**src/rtl/alu_op_sequencer_pkg.sv**
```systemverilog
// -----------------------------------------------------------------------------
// alu4_pkg
// Shared types for the 4-bit ALU control path:
//   ALU_WIDTH / ALU_OP_W : operand/result width and opcode (decoder select) width
//   alu_op_e             : the eight ALU operation codes
//   seq_state_e          : sequencer FSM states
//   alu_cmd_t            : one buffered command {opcode, a, b}
// -----------------------------------------------------------------------------
package alu4_pkg;

  localparam int ALU_WIDTH = 4;
  localparam int ALU_OP_W  = 3;

  // Every 3-bit code is a legal operation; the sequencer passes the code
  // through to the decoder unchanged and never interprets it.
  typedef enum logic [2:0] {
    OP_ADD = 3'd0,
    OP_SUB = 3'd1,
    OP_AND = 3'd2,
    OP_OR  = 3'd3,
    OP_XOR = 3'd4,
    OP_NOT = 3'd5,
    OP_SHL = 3'd6,
    OP_SHR = 3'd7
  } alu_op_e;

  typedef enum logic [1:0] {
    IDLE    = 2'd0,
    ISSUE   = 2'd1,
    RESPOND = 2'd2
  } seq_state_e;

  typedef struct packed {
    alu_op_e              opcode;
    logic [ALU_WIDTH-1:0] a;
    logic [ALU_WIDTH-1:0] b;
  } alu_cmd_t;

endpackage

```
**src/rtl/alu_op_sequencer_if.sv**
```systemverilog
// -----------------------------------------------------------------------------
// alu_op_sequencer_if
// Command and response valid/ready channels of the ALU op sequencer.
//   cmd_valid/cmd_ready/cmd_opcode/cmd_a/cmd_b : command channel (host -> seq)
//   rsp_valid/rsp_ready/rsp_result/rsp_carry/rsp_opcode : response channel
// Modports:
//   master : the host side (issues commands, consumes responses)
//   slave  : the sequencer side
// -----------------------------------------------------------------------------
interface alu_op_sequencer_if
  import alu4_pkg::*;
#(
  parameter int WIDTH = ALU_WIDTH,
  parameter int OP_W  = ALU_OP_W
);

  logic             cmd_valid;
  logic             cmd_ready;
  logic [OP_W-1:0]  cmd_opcode;
  logic [WIDTH-1:0] cmd_a;
  logic [WIDTH-1:0] cmd_b;

  logic             rsp_valid;
  logic             rsp_ready;
  logic [WIDTH-1:0] rsp_result;
  logic             rsp_carry;
  logic [OP_W-1:0]  rsp_opcode;

  modport master (
    output cmd_valid, cmd_opcode, cmd_a, cmd_b, rsp_ready,
    input  cmd_ready, rsp_valid, rsp_result, rsp_carry, rsp_opcode
  );

  modport slave (
    input  cmd_valid, cmd_opcode, cmd_a, cmd_b, rsp_ready,
    output cmd_ready, rsp_valid, rsp_result, rsp_carry, rsp_opcode
  );

endinterface

```
**src/rtl/alu_op_sequencer_cmd_fifo.sv**
```systemverilog
// -----------------------------------------------------------------------------
// alu_cmd_fifo
// DEPTH-entry synchronous FIFO of alu_cmd_t with a first-word-fall-through
// head, so the sequencer can latch the head on the same edge it pops it.
// Ports:
//   clk, rst    : clock, synchronous active-high reset (empties the FIFO)
//   push        : write push_data (ignored while full)
//   push_data   : command to store
//   pop         : drop the head entry (ignored while empty)
//   head        : current head entry (valid when !empty)
//   full, empty : occupancy flags decoded from the pointers
// -----------------------------------------------------------------------------
module alu_cmd_fifo
  import alu4_pkg::*;
#(
  parameter int DEPTH = 2
) (
  input  logic     clk,
  input  logic     rst,
  input  logic     push,
  input  alu_cmd_t push_data,
  input  logic     pop,
  output alu_cmd_t head,
  output logic     full,
  output logic     empty
);

  localparam int AW = $clog2(DEPTH);

  // Pointers carry one extra wrap bit so full and empty are distinguishable
  // when the indices are equal.
  logic [AW:0]    wr_ptr_q, wr_ptr_d;
  logic [AW:0]    rd_ptr_q, rd_ptr_d;
  logic [AW-1:0]  wr_idx;
  logic [AW-1:0]  rd_idx;
  logic           push_ok;
  logic           pop_ok;
  logic [DEPTH-1:0] wr_en;
  alu_cmd_t       mem_q [DEPTH];

  assign wr_idx = wr_ptr_q[AW-1:0];
  assign rd_idx = rd_ptr_q[AW-1:0];

  assign full  = (wr_idx == rd_idx) && (wr_ptr_q[AW] != rd_ptr_q[AW]);
  assign empty = (wr_ptr_q == rd_ptr_q);

  // A pop never frees a slot for a push in the same cycle: push is gated by
  // the registered full flag alone.
  assign push_ok = push && !full;
  assign pop_ok  = pop && !empty;

  genvar gi;
  generate
    for (gi = 0; gi < DEPTH; gi++) begin : g_wr_en
      assign wr_en[gi] = push_ok && (wr_idx == AW'(gi));
    end
  endgenerate

  always_comb begin
    wr_ptr_d = wr_ptr_q;
    rd_ptr_d = rd_ptr_q;
    if (push_ok) wr_ptr_d = wr_ptr_q + (AW+1)'(1);
    if (pop_ok)  rd_ptr_d = rd_ptr_q + (AW+1)'(1);
  end

  always_ff @(posedge clk) begin
    if (rst) begin
      wr_ptr_q <= '0;
      rd_ptr_q <= '0;
    end else begin
      wr_ptr_q <= wr_ptr_d;
      rd_ptr_q <= rd_ptr_d;
    end
  end

  // Storage needs no reset: an entry is only read after it has been written.
  always_ff @(posedge clk) begin
    for (int i = 0; i < DEPTH; i++) begin
      if (wr_en[i]) mem_q[i] <= push_data;
    end
  end

  assign head = mem_q[rd_idx];

endmodule

```
**src/rtl/alu_op_sequencer.sv**
```systemverilog
// -----------------------------------------------------------------------------
// alu_op_sequencer
// Upstream control stage of the 4-bit ALU. Buffers commands in a small FIFO,
// drives the operation decoder and ALU operand buses for ALU_LAT cycles,
// captures the ALU result and returns it in order over the response channel.
// Ports:
//   clk, rst               : clock, synchronous active-high reset
//   bus (slave)            : command and response valid/ready channels
//   dec_enable, dec_select : operation-decoder enable and select
//   alu_a, alu_b           : operand buses to the ALU
//   alu_result, alu_carry  : combinational ALU outputs, captured at end of ISSUE
//   busy                   : FSM not IDLE, or commands still queued
//   op_count               : completed responses, wraps at 256
// -----------------------------------------------------------------------------
module alu_op_sequencer
  import alu4_pkg::*;
#(
  parameter int WIDTH   = ALU_WIDTH,
  parameter int OP_W    = ALU_OP_W,
  parameter int DEPTH   = 2,
  parameter int ALU_LAT = 1
) (
  input  logic             clk,
  input  logic             rst,
  alu_op_sequencer_if.slave bus,
  output logic             dec_enable,
  output logic [OP_W-1:0]  dec_select,
  output logic [WIDTH-1:0] alu_a,
  output logic [WIDTH-1:0] alu_b,
  input  logic [WIDTH-1:0] alu_result,
  input  logic             alu_carry,
  output logic             busy,
  output logic [7:0]       op_count
);

  // Counter holds the number of ISSUE cycles remaining after the current one.
  localparam int            LAT_W    = (ALU_LAT > 1) ? $clog2(ALU_LAT) : 1;
  localparam logic [LAT_W-1:0] LAT_INIT = LAT_W'(ALU_LAT - 1);

  seq_state_e       state_q, state_d;
  logic [LAT_W-1:0] lat_cnt_q, lat_cnt_d;
  alu_cmd_t         op_q, op_d;
  logic [WIDTH-1:0] rsp_result_q, rsp_result_d;
  logic             rsp_carry_q, rsp_carry_d;
  logic [OP_W-1:0]  rsp_opcode_q, rsp_opcode_d;
  logic [7:0]       op_count_q, op_count_d;

  alu_cmd_t push_cmd;
  alu_cmd_t fifo_head;
  logic     fifo_full;
  logic     fifo_empty;
  logic     push;
  logic     pop;

  assign push_cmd = '{opcode: alu_op_e'(bus.cmd_opcode), a: bus.cmd_a, b: bus.cmd_b};
  assign push     = bus.cmd_valid && bus.cmd_ready;

  alu_cmd_fifo #(.DEPTH(DEPTH)) u_fifo (
    .clk       (clk),
    .rst       (rst),
    .push      (push),
    .push_data (push_cmd),
    .pop       (pop),
    .head      (fifo_head),
    .full      (fifo_full),
    .empty     (fifo_empty)
  );

  always_comb begin
    state_d      = state_q;
    lat_cnt_d    = lat_cnt_q;
    op_d         = op_q;
    rsp_result_d = rsp_result_q;
    rsp_carry_d  = rsp_carry_q;
    rsp_opcode_d = rsp_opcode_q;
    op_count_d   = op_count_q;
    pop          = 1'b0;

    case (state_q)
      IDLE: begin
        if (!fifo_empty) begin
          pop       = 1'b1;
          op_d      = fifo_head;
          lat_cnt_d = LAT_INIT;
          state_d   = ISSUE;
        end
      end

      ISSUE: begin
        if (lat_cnt_q == '0) begin
          rsp_result_d = alu_result;
          rsp_carry_d  = alu_carry;
          rsp_opcode_d = op_q.opcode;
          state_d      = RESPOND;
        end else begin
          lat_cnt_d = lat_cnt_q - LAT_W'(1);
        end
      end

      RESPOND: begin
        if (bus.rsp_ready) begin
          op_count_d = op_count_q + 8'd1;
          // Chain straight into the next command to sustain one op per
          // ALU_LAT+1 cycles.
          if (!fifo_empty) begin
            pop       = 1'b1;
            op_d      = fifo_head;
            lat_cnt_d = LAT_INIT;
            state_d   = ISSUE;
          end else begin
            state_d = IDLE;
          end
        end
      end

      default: state_d = IDLE;
    endcase
  end

  always_ff @(posedge clk) begin
    if (rst) begin
      state_q      <= IDLE;
      lat_cnt_q    <= '0;
      op_q         <= '0;
      rsp_result_q <= '0;
      rsp_carry_q  <= 1'b0;
      rsp_opcode_q <= '0;
      op_count_q   <= '0;
    end else begin
      state_q      <= state_d;
      lat_cnt_q    <= lat_cnt_d;
      op_q         <= op_d;
      rsp_result_q <= rsp_result_d;
      rsp_carry_q  <= rsp_carry_d;
      rsp_opcode_q <= rsp_opcode_d;
      op_count_q   <= op_count_d;
    end
  end

  // Operand buses come straight from the op register, so they hold their
  // last values outside ISSUE.
  assign dec_enable = (state_q == ISSUE);
  assign dec_select = op_q.opcode;
  assign alu_a      = op_q.a;
  assign alu_b      = op_q.b;

  assign bus.cmd_ready  = !fifo_full;
  assign bus.rsp_valid  = (state_q == RESPOND);
  assign bus.rsp_result = rsp_result_q;
  assign bus.rsp_carry  = rsp_carry_q;
  assign bus.rsp_opcode = rsp_opcode_q;

  assign busy     = (state_q != IDLE) || !fifo_empty;
  assign op_count = op_count_q;

endmodule

```
**src/flat_wrapper.sv**
```systemverilog
// flat-port wrapper written by rule: the top's interface ports become plain ports
module alu_op_sequencer_flat import alu4_pkg::*;
#(
  parameter int WIDTH   = ALU_WIDTH,
  parameter int OP_W    = ALU_OP_W,
  parameter int DEPTH   = 2,
  parameter int ALU_LAT = 1
)
  (clk, rst, dec_enable, dec_select, alu_a, alu_b, alu_result, alu_carry, busy, op_count, bus_cmd_valid, bus_cmd_opcode, bus_cmd_a, bus_cmd_b, bus_rsp_ready, bus_cmd_ready, bus_rsp_valid, bus_rsp_result, bus_rsp_carry, bus_rsp_opcode);
  alu_op_sequencer_if #(.WIDTH(WIDTH), .OP_W(OP_W)) bus_i ();
  input  logic clk;
  input  logic rst;
  output logic dec_enable;
  output logic [OP_W-1:0] dec_select;
  output logic [WIDTH-1:0] alu_a;
  output logic [WIDTH-1:0] alu_b;
  input  logic [WIDTH-1:0] alu_result;
  input  logic alu_carry;
  output logic busy;
  output logic [7:0] op_count;
  input wire logic [$bits(bus_i.cmd_valid)-1:0] bus_cmd_valid;
  input wire logic [$bits(bus_i.cmd_opcode)-1:0] bus_cmd_opcode;
  input wire logic [$bits(bus_i.cmd_a)-1:0] bus_cmd_a;
  input wire logic [$bits(bus_i.cmd_b)-1:0] bus_cmd_b;
  input wire logic [$bits(bus_i.rsp_ready)-1:0] bus_rsp_ready;
  output wire logic [$bits(bus_i.cmd_ready)-1:0] bus_cmd_ready;
  output wire logic [$bits(bus_i.rsp_valid)-1:0] bus_rsp_valid;
  output wire logic [$bits(bus_i.rsp_result)-1:0] bus_rsp_result;
  output wire logic [$bits(bus_i.rsp_carry)-1:0] bus_rsp_carry;
  output wire logic [$bits(bus_i.rsp_opcode)-1:0] bus_rsp_opcode;
  assign bus_i.cmd_valid = bus_cmd_valid;
  assign bus_i.cmd_opcode = bus_cmd_opcode;
  assign bus_i.cmd_a = bus_cmd_a;
  assign bus_i.cmd_b = bus_cmd_b;
  assign bus_i.rsp_ready = bus_rsp_ready;
  assign bus_cmd_ready = bus_i.cmd_ready;
  assign bus_rsp_valid = bus_i.rsp_valid;
  assign bus_rsp_result = bus_i.rsp_result;
  assign bus_rsp_carry = bus_i.rsp_carry;
  assign bus_rsp_opcode = bus_i.rsp_opcode;
  alu_op_sequencer #(.WIDTH(WIDTH), .OP_W(OP_W), .DEPTH(DEPTH), .ALU_LAT(ALU_LAT)) u_core (.clk(clk), .rst(rst), .bus(bus_i), .dec_enable(dec_enable), .dec_select(dec_select), .alu_a(alu_a), .alu_b(alu_b), .alu_result(alu_result), .alu_carry(alu_carry), .busy(busy), .op_count(op_count));
endmodule
```
**config.mk**
```make
export PLATFORM = asap7
export DESIGN_NAME = alu_op_sequencer_flat
export DESIGN_NICKNAME = d
export VERILOG_FILES = /design/src/rtl/alu_op_sequencer_pkg.sv /design/src/rtl/alu_op_sequencer_if.sv /design/src/rtl/alu_op_sequencer_cmd_fifo.sv /design/src/rtl/alu_op_sequencer.sv /design/src/flat_wrapper.sv
export SDC_FILE = /design/constraint.sdc
export NUM_CORES = 1
export LEC_CHECK = 0
export BUFFER_PORTS_ARGS = -buffer_cell BUFx2_ASAP7_75t_R
export CORE_MARGIN = 1
export CORE_UTILIZATION = 54
export CORNER = BC
export CTS_CLUSTER_SIZE = 20
export DETAILED_ROUTE_END_ITERATION = 10
export PLACE_DENSITY = 0.87
export SETUP_SLACK_MARGIN = 5.0
export SLEW_MARGIN = 20
export SYNTH_ARGS = -nofsm -noshare
export SYNTH_HDL_FRONTEND = slang
export SYNTH_HIERARCHICAL = 1
export SYNTH_MINIMUM_KEEP_SIZE = 0
export SYNTH_SLANG_ARGS = --single-unit
```
**constraint.sdc**
```tcl
# times in ps, capacitances in fF
create_clock -name clk -period 425 [get_ports clk]
set_input_delay 42.5 -clock clk [delete_from_list [all_inputs] [get_ports clk]]
set_output_delay 42.5 -clock clk [all_outputs]
set_load 1 [all_outputs]
```
==> impl_summary.log, run 1 <==
INFO  metric place_inst = 394
INFO  metric net-switching-power = 310 uW
INFO  metric routed_wl_per_cell = 1.66 um
INFO  metric grt_pass1_vias = 2,475
INFO  metric synth_top_flop_cell = DFFHQNx1_ASAP7_75t_R
INFO  metric post_cts_resize_count = 0
INFO  metric timing.hold.worst.class = input pin to flip-flop
INFO  metric timing.max_slew.rel_slack = 53.9%
INFO  metric synth_seq_area_share = 42.5%
INFO  metric postCtsSetupBuffers = 0
INFO  metric synth.area.top_cells = DFFHQNx1_ASAP7_75t_R (43%), NAND2x1_ASAP7_75t_R (6.3%), OA211x2_ASAP7_75t_R (6.3%)
INFO  metric cp_top_family = simple AND/OR/NAND/NOR gates
INFO  metric critPathLaunchType = flip-flop
INFO  metric most_used_cell_cp = INVx1_ASAP7_75t_R
INFO  metric std_cell_rows = 31
INFO  metric tritoncts = built
INFO  metric global_route_wire_length_before_repair = 1120 um
INFO  metric p_clk_share = 15.2%
INFO  metric switching_share = 33.5%
INFO  metric rrSetupSlack = 159 ps
INFO  metric track_usage = 7.92%
INFO  metric crit_fanout = 15
INFO  metric timing.critical_path.slowest_stage_cell = DFFHQNx1_ASAP7_75t_R
INFO  metric place.detailed.hpwl = 508 um
INFO  metric finalNonFillerCells = 410
INFO  metric avgViaCountPerCell = 6.47
INFO  metric cts_num_sinks = 57
INFO  metric drive_gt1_share = 44.0%
INFO  metric final_util = 62.5%
INFO  metric power.density_cell_area = 20,900 mW/mm2
INFO  metric post-route-drc-count = 0
INFO  metric irDropWorstVdd = 4.19 mV
INFO  metric chip_width = 10.5 um
INFO  metric worst_path_clk_slew = 22 ps
INFO  metric post-layout-total-power = 927 uW
INFO  metric yosysTopAreaCellShare = 42.5%
INFO  metric final-setup-viol-count = 0
INFO  metric fp.dieH = 10.5 um
INFO  metric drt.antenna.violating_nets = 0
INFO  metric antenna_cells_inserted = 0
INFO  metric crit_type = flip-flop to flip-flop
INFO  metric arrival_time_worst_endpoint = 309 ps
INFO  metric slowest_delay = 58 ps
INFO  metric worst_setup_path_end_kind = flip-flop
INFO  metric rsz0062_at_grt = no
INFO  metric syn_avg_cell_area = 0.130 um2
INFO  metric p_int = 617 uW
INFO  metric outcome = complete, no violations
INFO  metric crit_required = 468 ps
INFO  metric insertion_delay = 44 ps
INFO  metric globalRoute.totalOverflow = 0
INFO  metric fin_tns_setup = 0 ps
INFO  metric h_tree_levels = 3
INFO  metric synth.yosys.warnings = 34
INFO  metric route.final.wire_length = 682 um
INFO  metric worstPathCellList = XNOR2x2, AND2x2, OR3x1, INVx1, INVx1, OR4x1, OA211x2
INFO  metric first_pass_iters = 4
INFO  metric synth_top_area_cell = DFFHQNx1_ASAP7_75t_R
INFO  metric final.fill_count = 393
INFO  metric synthDistinctLibCells = 31
INFO  metric grt_start_max_net_pins = 30
INFO  metric m3RoutedLength = 319 um
INFO  metric syn2layout_area_growth = 13.5%
INFO  metric core_area = 71.0 um2
INFO  metric m4_wirelength = 59 um
INFO  metric fin_crit = 266 ps
INFO  metric cts_root_buffer = BUFx2_ASAP7_75t_R
INFO  metric syn_area = 39.1 um2
INFO  metric synth.top_cells.by_count = DFFHQNx1_ASAP7_75t_R (57), INVx1_ASAP7_75t_R (53), NAND2x1_ASAP7_75t_R (28), OA211x2_ASAP7_75t_R (21), AND3x1_ASAP7_75t_R (20)
INFO  metric globalplace.congestion = 0.531
INFO  metric finalClockSkew = 3.05 ps
INFO  metric p_seq_share = 42.3%
INFO  metric top_count_cell_post_synth = DFFHQNx1_ASAP7_75t_R
INFO  metric synth.ff_latch_count = 57
INFO  metric number_of_nets_produced_by_synthesis = 320
INFO  metric floorplan.io_pins = 51
INFO  metric number_of_violations_reported_at_the_end_of_detailed_routing_iteration_0 = 58
INFO  metric final_max_slew_viol_count = 0
INFO  metric maximum_achievable_frequency = 3750 MHz
INFO  metric cts.path.max_buffers = 2
INFO  metric number_of_buffer_and_inverter_instances_along_the_worst_setup_path = 2
INFO  metric portion_of_the_clock_cycle_consumed_by_the_worst_path_in_the_final_layout = 62.7%
INFO  metric drv_cap = 0
INFO  metric share_comb_of_total_power = 42.4%
INFO  metric cts_made_buffers = 9
INFO  metric cts_hold_buf = 0
INFO  metric via_count = 2,653
INFO  metric die_area = 110 um2
INFO  metric design.final.nets = 363
INFO  metric hold_violations = 0
INFO  metric synth_cells = 300
INFO  metric floorplan.initialDensity = 55.1%
INFO  metric numPortBuffers = 50
INFO  metric worst_pin_slew = 147 ps
INFO  metric async_reset_ff_share = 0%
INFO  metric cellLeakagePower = 26.5 nW
INFO  metric route.layer.m2.wl = 274 um
-- layout by cell type, fill, tap and decap left out, types with 4 or more instances in the layout --
cell type	netlist	routed
OA31x2_ASAP7_75t_R	4	4
AND2x2_ASAP7_75t_R	11	11
NAND2x1_ASAP7_75t_R	28	28
BUFx2_ASAP7_75t_R	9	61
OA21x2_ASAP7_75t_R	19	19
OAI22x1_ASAP7_75t_R	11	11
AO22x2_ASAP7_75t_R	9	9
INVx1_ASAP7_75t_R	53	53
AND3x1_ASAP7_75t_R	20	20
NOR2x1_ASAP7_75t_R	4	4
OR2x2_ASAP7_75t_R	17	17
OR4x1_ASAP7_75t_R	4	4
OA211x2_ASAP7_75t_R	21	21
DFFHQNx1_ASAP7_75t_R	57	57
-- final timing paths --
kind / end / from / depth (start not counted)
worst min register to register: u_core/u_fifo/mem_q[1][6]$_DFFE_PP_ / u_core/u_fifo/mem_q[1][6]$_DFFE_PP_ / 1
worst max register to register: u_core/u_fifo/rd_ptr_q[1]$_SDFFE_PP0P_ / u_core/u_fifo/wr_ptr_q[0]$_SDFFE_PP0P_ / 7
worst min-delay path: u_core/op_count[4]$_SDFFE_PP0P_ / rst / 2
worst max-delay path: u_core/u_fifo/rd_ptr_q[1]$_SDFFE_PP0P_ / u_core/u_fifo/wr_ptr_q[0]$_SDFFE_PP0P_ / 7
-- area by class of cell --
cell class	count	area, um2	share of cell area (%)
inverter	54	2.38	5.36
clock inverter	1	0.0729	0.164
timing repair buffer	50	3.65	8.22
multi-input combinational	171	18.5	41.6
clock buffer	15	1.39	3.12
sequential	57	16.6	37.5
tap	62	1.81	4.07
-- sequential cells by signal, summed over array words and instances, names as in the netlist, named ones only --
name and cells:
u_core/bus.rsp_opcode 3, u_core/dec_select 3, u_core/bus.rsp_carry 1, u_core/bus.rsp_result 4, u_core/u_fifo/rd_ptr_q 2, u_core/u_fifo/wr_ptr_q 2
u_core/u_fifo/mem_q 22, u_core/op_count 8, u_core/lat_cnt_q 1, u_core/alu_a 4, u_core/alu_b 4, u_core/state_q 2
-- layer usage --
layer	track usage (%)	vias up	part of all wire, %
M7	0	-	0
M2	17.8	1361	40
M6	0	0	0
M3	14.9	167	47
M4	2.79	42	8.7
M1	-	1083	-
M5	3.40	0	4.3
-- power by group through the flow --
stage / clock, mW / sequential [mW] / combinational [mW]
global route: 0.149 / 0.396 / 0.412
finish: 0.141 / 0.392 / 0.393
floorplan: 0 / 0.386 / 0.360
global placement: 0 / 0.400 / 0.387
CTS: 0.141 / 0.392 / 0.394
detailed placement: 0 / 0.402 / 0.393
-- metrics by stage --
stage / worst slack [ps] / hold slack (ps) / area (um2)
2_1_floorplan: 197 / 34.2 / 39.1
4_1_cts: 159 / 4.06 / 44.4
5_1_grt: 148 / 3.17 / 44.4
3_3_place_gp: 159 / 35.1 / 42.9
3_5_place_dp: 155 / 36.1 / 42.9
6_report: 159 / 5.31 / 44.4
-- cell families (layout without fill, tap and decap cells) --
logic type / Yosys count / after routing / share of synthesized area, %
buf+inv: 72 / 120 / 10.2
compound gates: 74 / 74 / 24.3
flops: 57 / 57 / 42.5
xor+xnor: 4 / 4 / 1.68
simple gates: 93 / 93 / 21.3
(Power assumes the default switching activity.)
==> run 2: changes to the inputs <==
==> constraint.sdc (replaced) <==
# times in ps, capacitances in fF
create_clock -name clk -period 280 [get_ports clk]
set_input_delay 28 -clock clk [delete_from_list [all_inputs] [get_ports clk]]
set_output_delay 28 -clock clk [all_outputs]
set_load 1 [all_outputs]
==> run 2 against run 1 <==
Compared with the run above: cell count up 3.2%; via count rose by 1.8%; cell area is 2.6% higher; routed wire length decreased by 3.4%; critical path depth is the same; global-route usage fell by 0.12 points; first-iteration DRC count up 31%; power grew 55%; highest routed layer unchanged.
==> impl_summary.log, run 2 (same netlist as run 1, synthesis figures left out) <==
INFO  metric outcome = complete, no violations
INFO  metric rsz0062_at_grt = no
INFO  metric tritoncts = built
INFO  metric fp.dieH = 10.5 um (unchanged)
INFO  metric final-setup-viol-count = 0 (unchanged)
INFO  metric post-route-drc-count = 0 (unchanged)
INFO  metric fin_crit = 235 ps (-31.3 ps)
INFO  metric cts_root_buffer = BUFx2_ASAP7_75t_R
INFO  metric worst_path_clk_slew = 21 ps (about the same)
INFO  metric routed_wl_per_cell = 1.56 um (-6.3%)
INFO  metric hold_violations = 0 (unchanged)
INFO  metric track_usage = 7.80% (-0.12 points)
INFO  metric timing.max_slew.rel_slack = 57.5% (+3.6 points)
INFO  metric flip_flop_count_of_the_largest_register_all_copies_and_words_added = 22 (unchanged)
INFO  metric route.layer.m2.wl = 270 um (-1.5%)
INFO  metric final_cell_mix = BUFx2_ASAP7_75t_R (73), DFFHQNx1_ASAP7_75t_R (57), INVx1_ASAP7_75t_R (53), NAND2x1_ASAP7_75t_R (28), OA211x2_ASAP7_75t_R (21)
INFO  metric timing.critical_path.slowest_stage_cell = DFFHQNx1_ASAP7_75t_R
INFO  metric slowest_delay = 59 ps (about the same)
INFO  metric worstPathCellList = XNOR2x2, AND2x2, OR3x1, INVx1, BUFx3, OA21x2, OA31x2
INFO  metric floorplan.initialDensity = 55.1% (unchanged)
INFO  metric uppermost_layer_routed = M5
INFO  metric commonest_non_fill_non_tap_cell_in_the_layout = BUFx2_ASAP7_75t_R
INFO  metric drt.antenna.violating_nets = 0 (unchanged)
INFO  metric avgViaCountPerCell = 6.39 (-1.3%)
INFO  metric h_tree_levels = 3 (unchanged)
INFO  metric crit_type = flip-flop to flip-flop
INFO  metric m3RoutedLength = 301 um (-5.6%)
INFO  metric insertion_delay = 44 ps (about the same)
INFO  metric crit_fanout = 14 (-1)
INFO  metric fin_tns_setup = 0 ps (unchanged)
INFO  metric chip_width = 10.5 um (unchanged)
INFO  metric maximum_achievable_frequency = 4250 MHz (+13%)
INFO  metric portion_of_the_clock_cycle_consumed_by_the_worst_path_in_the_final_layout = 84.0% (+21 points)
INFO  metric grt_start_max_net_pins = 30 (unchanged)
INFO  metric place.detailed.hpwl = 494 um (-2.6%)
INFO  metric finalNonFillerCells = 423 (+3.2%)
INFO  metric core_area = 71.0 um2 (unchanged)
INFO  metric globalRoute.totalOverflow = 0 (unchanged)
INFO  metric crit_required = 315 ps (-153 ps)
INFO  metric power.density_cell_area = 31,500 mW/mm2 (+51%)
INFO  metric std_cell_rows = 31 (unchanged)
INFO  metric cts.path.max_buffers = 2 (unchanged)
INFO  metric cts_num_sinks = 57 (unchanged)
INFO  metric irDropWorstVdd = 7.63 mV (+82%)
INFO  metric worst_setup_path_end_kind = flip-flop
INFO  metric place_inst = 396 (+0.51%)
INFO  metric cts_made_buffers = 9 (unchanged)
INFO  metric timing.hold.worst.class = input pin to flip-flop
INFO  metric m4_wirelength = 56 um (-5.1%)
INFO  metric grt_pass1_vias = 2,506 (+1.3%)
INFO  metric route.final.wire_length = 659 um (-3.4%)
INFO  metric final_util = 64.2% (+1.6 points)
INFO  metric final.hold.worst_slack = 1.63 ps (-3.69 ps)
INFO  metric first_pass_iters = 4 (unchanged)
INFO  metric syn2layout_area_growth = 16.5%
INFO  metric floorplan.io_pins = 51 (unchanged)
INFO  metric arrival_time_worst_endpoint = 271 ps (-39 ps)
INFO  metric globalplace.congestion = 0.525 (-1.1%)
INFO  metric numPortBuffers = 50 (unchanged)
INFO  metric drv_cap = 0 (unchanged)
INFO  metric via_count = 2,701 (+1.8%)
INFO  metric design.final.nets = 377 (+3.9%)
INFO  metric final.fill_count = 349 (-11%)
INFO  metric die_area = 110 um2 (unchanged)
INFO  metric antenna_cells_inserted = 0 (unchanged)
INFO  metric drive_gt1_share = 46.0% (+2.0 points)
INFO  metric number_of_violations_reported_at_the_end_of_detailed_routing_iteration_0 = 76 (+31%)
INFO  metric global_route_wire_length_before_repair = 1130 um (+0.81%)
INFO  metric critPathLaunchType = flip-flop
INFO  metric post-layout-total-power = 1.43 mW (+55%)
INFO  metric finalClockSkew = 3.78 ps (+0.721 ps)
INFO  metric final_max_slew_viol_count = 0 (unchanged)
INFO  metric worst_pin_slew = 136 ps (-11.6 ps)
INFO  metric cellLeakagePower = 27.4 nW (+3.2%)
INFO  metric register_with_the_most_flip_flops = u_core/u_fifo/mem_q
## run 2: changes by cell type in the layout (fill, tap and decap cells not counted), sizes merged
cell | previous run | this run
BUF | 65 | 78
## run 2: what timing repair did
action                                 in CTS  in global routing
gates resized for setup                     0                  0
endpoints found under the hold margin      11                  1
setup buffers                               0                  0
hold buffers                               11                  1
## run 2: critical path: cells and delay by family (launching register included)
kind	cells	cell delay, ps
AOI/OAI and AO/OA	2	40
xor gates and xnor gates	1	31
buffers and inverters	2	39
DFF	1	59
and+or+nand+nor	2	56
## run 2: through the flow
| step | instance area (um2) | worst slack (ps) |
|---|---|---|
| 2_1_floorplan | 39.1 | 52.2 |
| 3_3_place_gp | 43.1 | 46.2 |
| 3_5_place_dp | 43.1 | 41.8 |
| 4_1_cts | 45.5 | 43.8 |
| 5_1_grt | 45.5 | 34.1 |
| 6_report | 45.5 | 44.8 |
## run 2: layout make-up
cell class	instances	area [um2]	share of cell area, %
multi-input cells	171	18.5	40.5
flip-flops and latches	57	16.6	36.5
repair buffers	64	4.69	10.3
inverters	54	2.38	5.22
well taps	62	1.81	3.97
clock buffers	14	1.50	3.30
clock inverters	1	0.0729	0.160
## run 2: where the power goes
| group | internal [mW] | leakage (nW) | switching, mW |
|---|---|---|---|
| logic | 0.330 | 17.1 | 0.274 |
| clock network | 0.125 | 1.21 | 0.109 |
| registers | 0.513 | 9.12 | 0.0838 |
| total | 0.968 | 27.4 | 0.467 |
## run 2: final timing paths
check	startpoint	endpoint	slack, ps	cells after the start
max reg2reg	u_core/u_fifo/wr_ptr_q[0]$_SDFFE_PP0P_	u_core/u_fifo/rd_ptr_q[0]$_SDFFE_PP0P_	45	7
max	u_core/u_fifo/wr_ptr_q[0]$_SDFFE_PP0P_	u_core/u_fifo/rd_ptr_q[0]$_SDFFE_PP0P_	45	7
min reg2reg	u_core/u_fifo/mem_q[1][6]$_DFFE_PP_	u_core/u_fifo/mem_q[1][6]$_DFFE_PP_	36	1
min	rst	u_core/op_count[4]$_SDFFE_PP0P_	2	3
## run 2: per-layer routing
metal	vias up	track usage (%)
M5	0	3.52
M3	175	14.2
M7	-	0
M6	0	0
M4	35	2.50
M1	1111	-
M2	1380	18.2
==> run 3: changes to the inputs <==
--- a/config.mk
+++ b/config.mk
@@ -5,6 +5,7 @@
 export SDC_FILE = /design/constraint.sdc
 export NUM_CORES = 1
 export LEC_CHECK = 0
+export ABC_AREA = 1
 export BUFFER_PORTS_ARGS = -buffer_cell BUFx2_ASAP7_75t_R
 export CORE_MARGIN = 1
 export CORE_UTILIZATION = 54
==> constraint.sdc (replaced) <==
# times in ps, capacitances in fF
create_clock -name clk -period 220 [get_ports clk]
set_input_delay 22 -clock clk [delete_from_list [all_inputs] [get_ports clk]]
set_output_delay 22 -clock clk [all_outputs]
set_load 1 [all_outputs]
==> run 3 against run 2 <==
Compared with the run above: worst hold slack better by 1.9 ps; power up 28%; combinational power up 40%; die area up 5.1%; first-iteration DRC count down 74%; sequential cell count unchanged; critical path depth down 1; register-to-register slack worse by 30 ps; synthesized cell count up 2.7%; largest power group unchanged.
==> impl_summary.log, run 3 <==
INFO  metric outcome = complete, no violations
INFO  metric std_cell_rows = 32 (+3.2%)
INFO  metric final_cell_mix = BUFx2_ASAP7_75t_R (78), DFFHQNx1_ASAP7_75t_R (57), INVx1_ASAP7_75t_R (48), OAI21x1_ASAP7_75t_R (43), NOR2x1_ASAP7_75t_R (28)
INFO  metric synth.ff_latch_count = 57 (unchanged)
INFO  metric async_reset_ff_share = 0% (unchanged)
INFO  metric design.final.nets = 407 (+8.0%)
INFO  metric top_count_cell_post_synth = DFFHQNx1_ASAP7_75t_R
INFO  metric synth_cells = 308 (+2.7%)
INFO  metric first_pass_iters = 3 (-1)
INFO  metric crit_type = flip-flop to output pin
INFO  metric global_route_wire_length_before_repair = 1030 um (-8.3%)
INFO  metric floorplan.io_pins = 51 (unchanged)
INFO  metric finalNonFillerCells = 454 (+7.3%)
INFO  metric sink_of_the_worst_hold_path = u_core/bus.rsp_result[3]$_SDFFE_PP0P_
INFO  metric h_tree_levels = 3 (unchanged)
INFO  metric timing.critical_path.slowest_stage_cell = DFFHQNx1_ASAP7_75t_R
INFO  metric rrSetupSlack = 15 ps (-30 ps)
INFO  metric grt_start_max_net_pins = 23 (-23%)
INFO  metric routed_wl_per_cell = 1.32 um (-15%)
INFO  metric drt.antenna.violating_nets = 0 (unchanged)
INFO  metric floorplan.initialDensity = 55.3% (+0.27 points)
INFO  metric synthDistinctLibCells = 26 (-16%)
INFO  metric rr_endpoint = u_core/u_fifo/mem_q[1][5]$_DFFE_PP_
INFO  metric route.layer.m2.wl = 250 um (-7.4%)
INFO  metric post-route-drc-count = 0 (unchanged)
INFO  metric timing.max_slew.rel_slack = 77.3% (+20 points)
INFO  metric core_area = 75.1 um2 (+5.9%)
INFO  metric number_of_nets_produced_by_synthesis = 328 (+2.5%)
INFO  metric final_util = 65.8% (+1.6 points)
INFO  metric crit_required = 198 ps (-117 ps)
INFO  metric fp.dieH = 10.8 um (+2.5%)
INFO  metric portion_of_the_clock_cycle_consumed_by_the_worst_path_in_the_final_layout = 93.8%
INFO  metric synth.area.top_cells = DFFHQNx1_ASAP7_75t_R (40%), OAI21x1_ASAP7_75t_R (12%), AOI21x1_ASAP7_75t_R (6.7%)
INFO  metric maximum_achievable_frequency = 4840 MHz
INFO  metric worstPathCellList = XNOR2x2, NAND2x2, INVx1, AND2x2, NAND2x1, BUFx2
INFO  metric insertion_delay = 43 ps (about the same)
INFO  metric flip_flop_count_of_the_largest_register_all_copies_and_words_added = 22 (unchanged)
INFO  metric power.density_cell_area = 37,100 mW/mm2 (+18%)
INFO  metric uppermost_layer_routed = M5
INFO  metric r2r_cell_count = 10 (+3)
INFO  metric fin_tns_setup = 0 ps (unchanged)
INFO  metric critPathLaunchType = flip-flop
INFO  metric tritoncts = built
INFO  metric track_usage = 6.93% (-0.87 points)
INFO  metric arrival_time_worst_endpoint = 184 ps (-86 ps)
INFO  metric final_max_slew_viol_count = 0 (unchanged)
INFO  metric grt_pass1_vias = 2,506 (unchanged)
INFO  metric place_inst = 418 (+5.6%)
INFO  metric cp_top_family = flip-flops
INFO  metric worst_setup_path_end_kind = output pin
INFO  metric final-setup-viol-count = 0 (unchanged)
INFO  metric syn_area = 41.6 um2 (+6.4%)
INFO  metric synth_top_flop_cell = DFFHQNx1_ASAP7_75t_R
INFO  metric place.detailed.hpwl = 476 um (-3.8%)
INFO  metric syn2layout_area_growth = 18.9%
INFO  metric hold_path_depth = 4 (+1)
INFO  metric antenna_cells_inserted = 0 (unchanged)
INFO  metric numPortBuffers = 50 (unchanged)
INFO  metric irDropWorstVdd = 7.17 mV (-6.0%)
INFO  metric rsz0062_at_grt = yes
INFO  metric regToRegStartpoint = u_core/u_fifo/wr_ptr_q[1]$_SDFFE_PP0P_
INFO  metric chip_width = 10.8 um (+2.5%)
INFO  metric cts_num_sinks = 57 (unchanged)
INFO  metric synth.top_cells.by_count = DFFHQNx1_ASAP7_75t_R (57), INVx1_ASAP7_75t_R (48), OAI21x1_ASAP7_75t_R (43), NOR2x1_ASAP7_75t_R (28), NAND2x1_ASAP7_75t_R (25)
INFO  metric min_from = alu_result[3]
INFO  metric globalRoute.totalOverflow = 0 (unchanged)
INFO  metric drv_cap = 0 (unchanged)
INFO  metric register_with_the_most_flip_flops = u_core/u_fifo/mem_q
INFO  metric m4_wirelength = 52 um (-7.1%)
INFO  metric number_of_violations_reported_at_the_end_of_detailed_routing_iteration_0 = 20 (-74%)
INFO  metric die_area = 116 um2 (+5.1%)
INFO  metric avgViaCountPerCell = 5.57 (-13%)
INFO  metric fin_crit = 206 ps
INFO  metric globalplace.congestion = 0.492 (-6.3%)
INFO  metric synth_top_area_cell = DFFHQNx1_ASAP7_75t_R
INFO  metric crit_fanout = 3 (-11)
INFO  metric final.hold.worst_slack = 3.52 ps (+1.89 ps)
INFO  metric synth.yosys.warnings = 34 (unchanged)
INFO  metric m3RoutedLength = 270 um (-10%)
INFO  metric cellLeakagePower = 28.0 nW (+2.3%)
INFO  metric via_count = 2,528 (-6.4%)
INFO  metric route.final.wire_length = 601 um (-8.8%)
INFO  metric cts.path.max_buffers = 2 (unchanged)
INFO  metric number_of_buffer_and_inverter_instances_along_the_worst_setup_path = 2 (unchanged)
INFO  metric yosysTopAreaCellShare = 40.0% (-2.6 points)
INFO  metric commonest_non_fill_non_tap_cell_in_the_layout = BUFx2_ASAP7_75t_R
INFO  metric worst_path_clk_slew = 20 ps (about the same)
INFO  metric finalClockSkew = 2.77 ps (-1.00 ps)
INFO  metric final.fill_count = 394 (+13%)
INFO  metric worst_pin_slew = 72.7 ps (-63.2 ps)
INFO  metric post-layout-total-power = 1.83 mW (+28%)
INFO  metric slowest_delay = 46 ps (-13 ps)
INFO  metric timing.hold.worst.class = input pin to flip-flop
INFO  metric synth_seq_area_share = 40.0% (-2.6 points)
INFO  metric hold_violations = 0 (unchanged)
INFO  metric drive_gt1_share = 32.3% (-14 points)
INFO  metric syn_avg_cell_area = 0.135 um2 (+3.6%)
INFO  metric cts_made_buffers = 9 (unchanged)
INFO  metric cts_root_buffer = BUFx2_ASAP7_75t_R
[run 3: how the worst max path moves through the flow]
stage	from	to	slack (ps)	depth (start not counted)
after floorplan	u_core/u_fifo/wr_ptr_q[0]$_SDFFE_PP0P_	u_core/u_fifo/mem_q[1][0]$_DFFE_PP_	11	10
after global placement	u_core/u_fifo/wr_ptr_q[0]$_SDFFE_PP0P_	u_core/u_fifo/mem_q[1][5]$_DFFE_PP_	17	9
after detailed placement	u_core/u_fifo/wr_ptr_q[0]$_SDFFE_PP0P_	u_core/u_fifo/mem_q[1][5]$_DFFE_PP_	13	9
after CTS	u_core/u_fifo/wr_ptr_q[1]$_SDFFE_PP0P_	busy	8	6
after global routing	u_core/u_fifo/wr_ptr_q[1]$_SDFFE_PP0P_	busy	4	6
final	u_core/u_fifo/wr_ptr_q[1]$_SDFFE_PP0P_	busy	14	6
[run 3: logic make-up after synthesis]
kind of cell              share of synthesized area [%]
DFF                                                40.0
xor gates and xnor gates                           1.58
buffers and inverters                              9.89
AOI/OAI and AO/OA                                  24.4
and+or+nand+nor                                    24.1
[run 3: power by group]
| group | internal (mW) | total (mW) | switching (mW) |
|---|---|---|---|
| registers | 0.656 | 0.766 | 0.110 |
| clock network | 0.0929 | 0.225 | 0.132 |
| logic | 0.352 | 0.843 | 0.491 |
[run 3: per-stage QoR]
step                cell area [um2]  worst slack (ps)
floorplan                      41.6              10.8
global placement               46.6              16.8
detailed placement             46.6              13.4
CTS                            48.8              7.96
global route                   49.4              3.75
finish                         49.4              13.5
[run 3: routing by layer]
| layer | global-route usage (%) | vias to the layer above |
|---|---|---|
| M6 | 0 | 0 |
| M1 | - | 1128 |
| M4 | 2.33 | 32 |
| M7 | 0 | - |
| M3 | 12.7 | 91 |
| M2 | 15.4 | 1277 |
| M5 | 3.73 | 0 |
[run 3: area by class of cell]
cell class	instances	area, um2	area share, %
Multi-Input combinational cell	184	20.9	42.3
Clock buffer	14	1.11	2.24
Tap cell	64	1.87	3.78
Sequential cell	57	16.6	33.6
Inverter	51	2.32	4.69
Timing Repair Buffer	84	6.62	13.4
[run 3: what timing repair did]
item                                    4_1_cts  5_1_grt
endpoints found under the hold margin        27        0
resized for setup                             0        1
endpoints found under the setup margin        0        7
setup buffers                                 0        6
hold buffers                                 16        0
[run 3: tightest hold or removal path, cell delays in order]
cell,delay [ps]
BUFx2_ASAP7_75t_R,10
BUFx2_ASAP7_75t_R,13
OAI21x1_ASAP7_75t_R,8
AOI21x1_ASAP7_75t_R,6
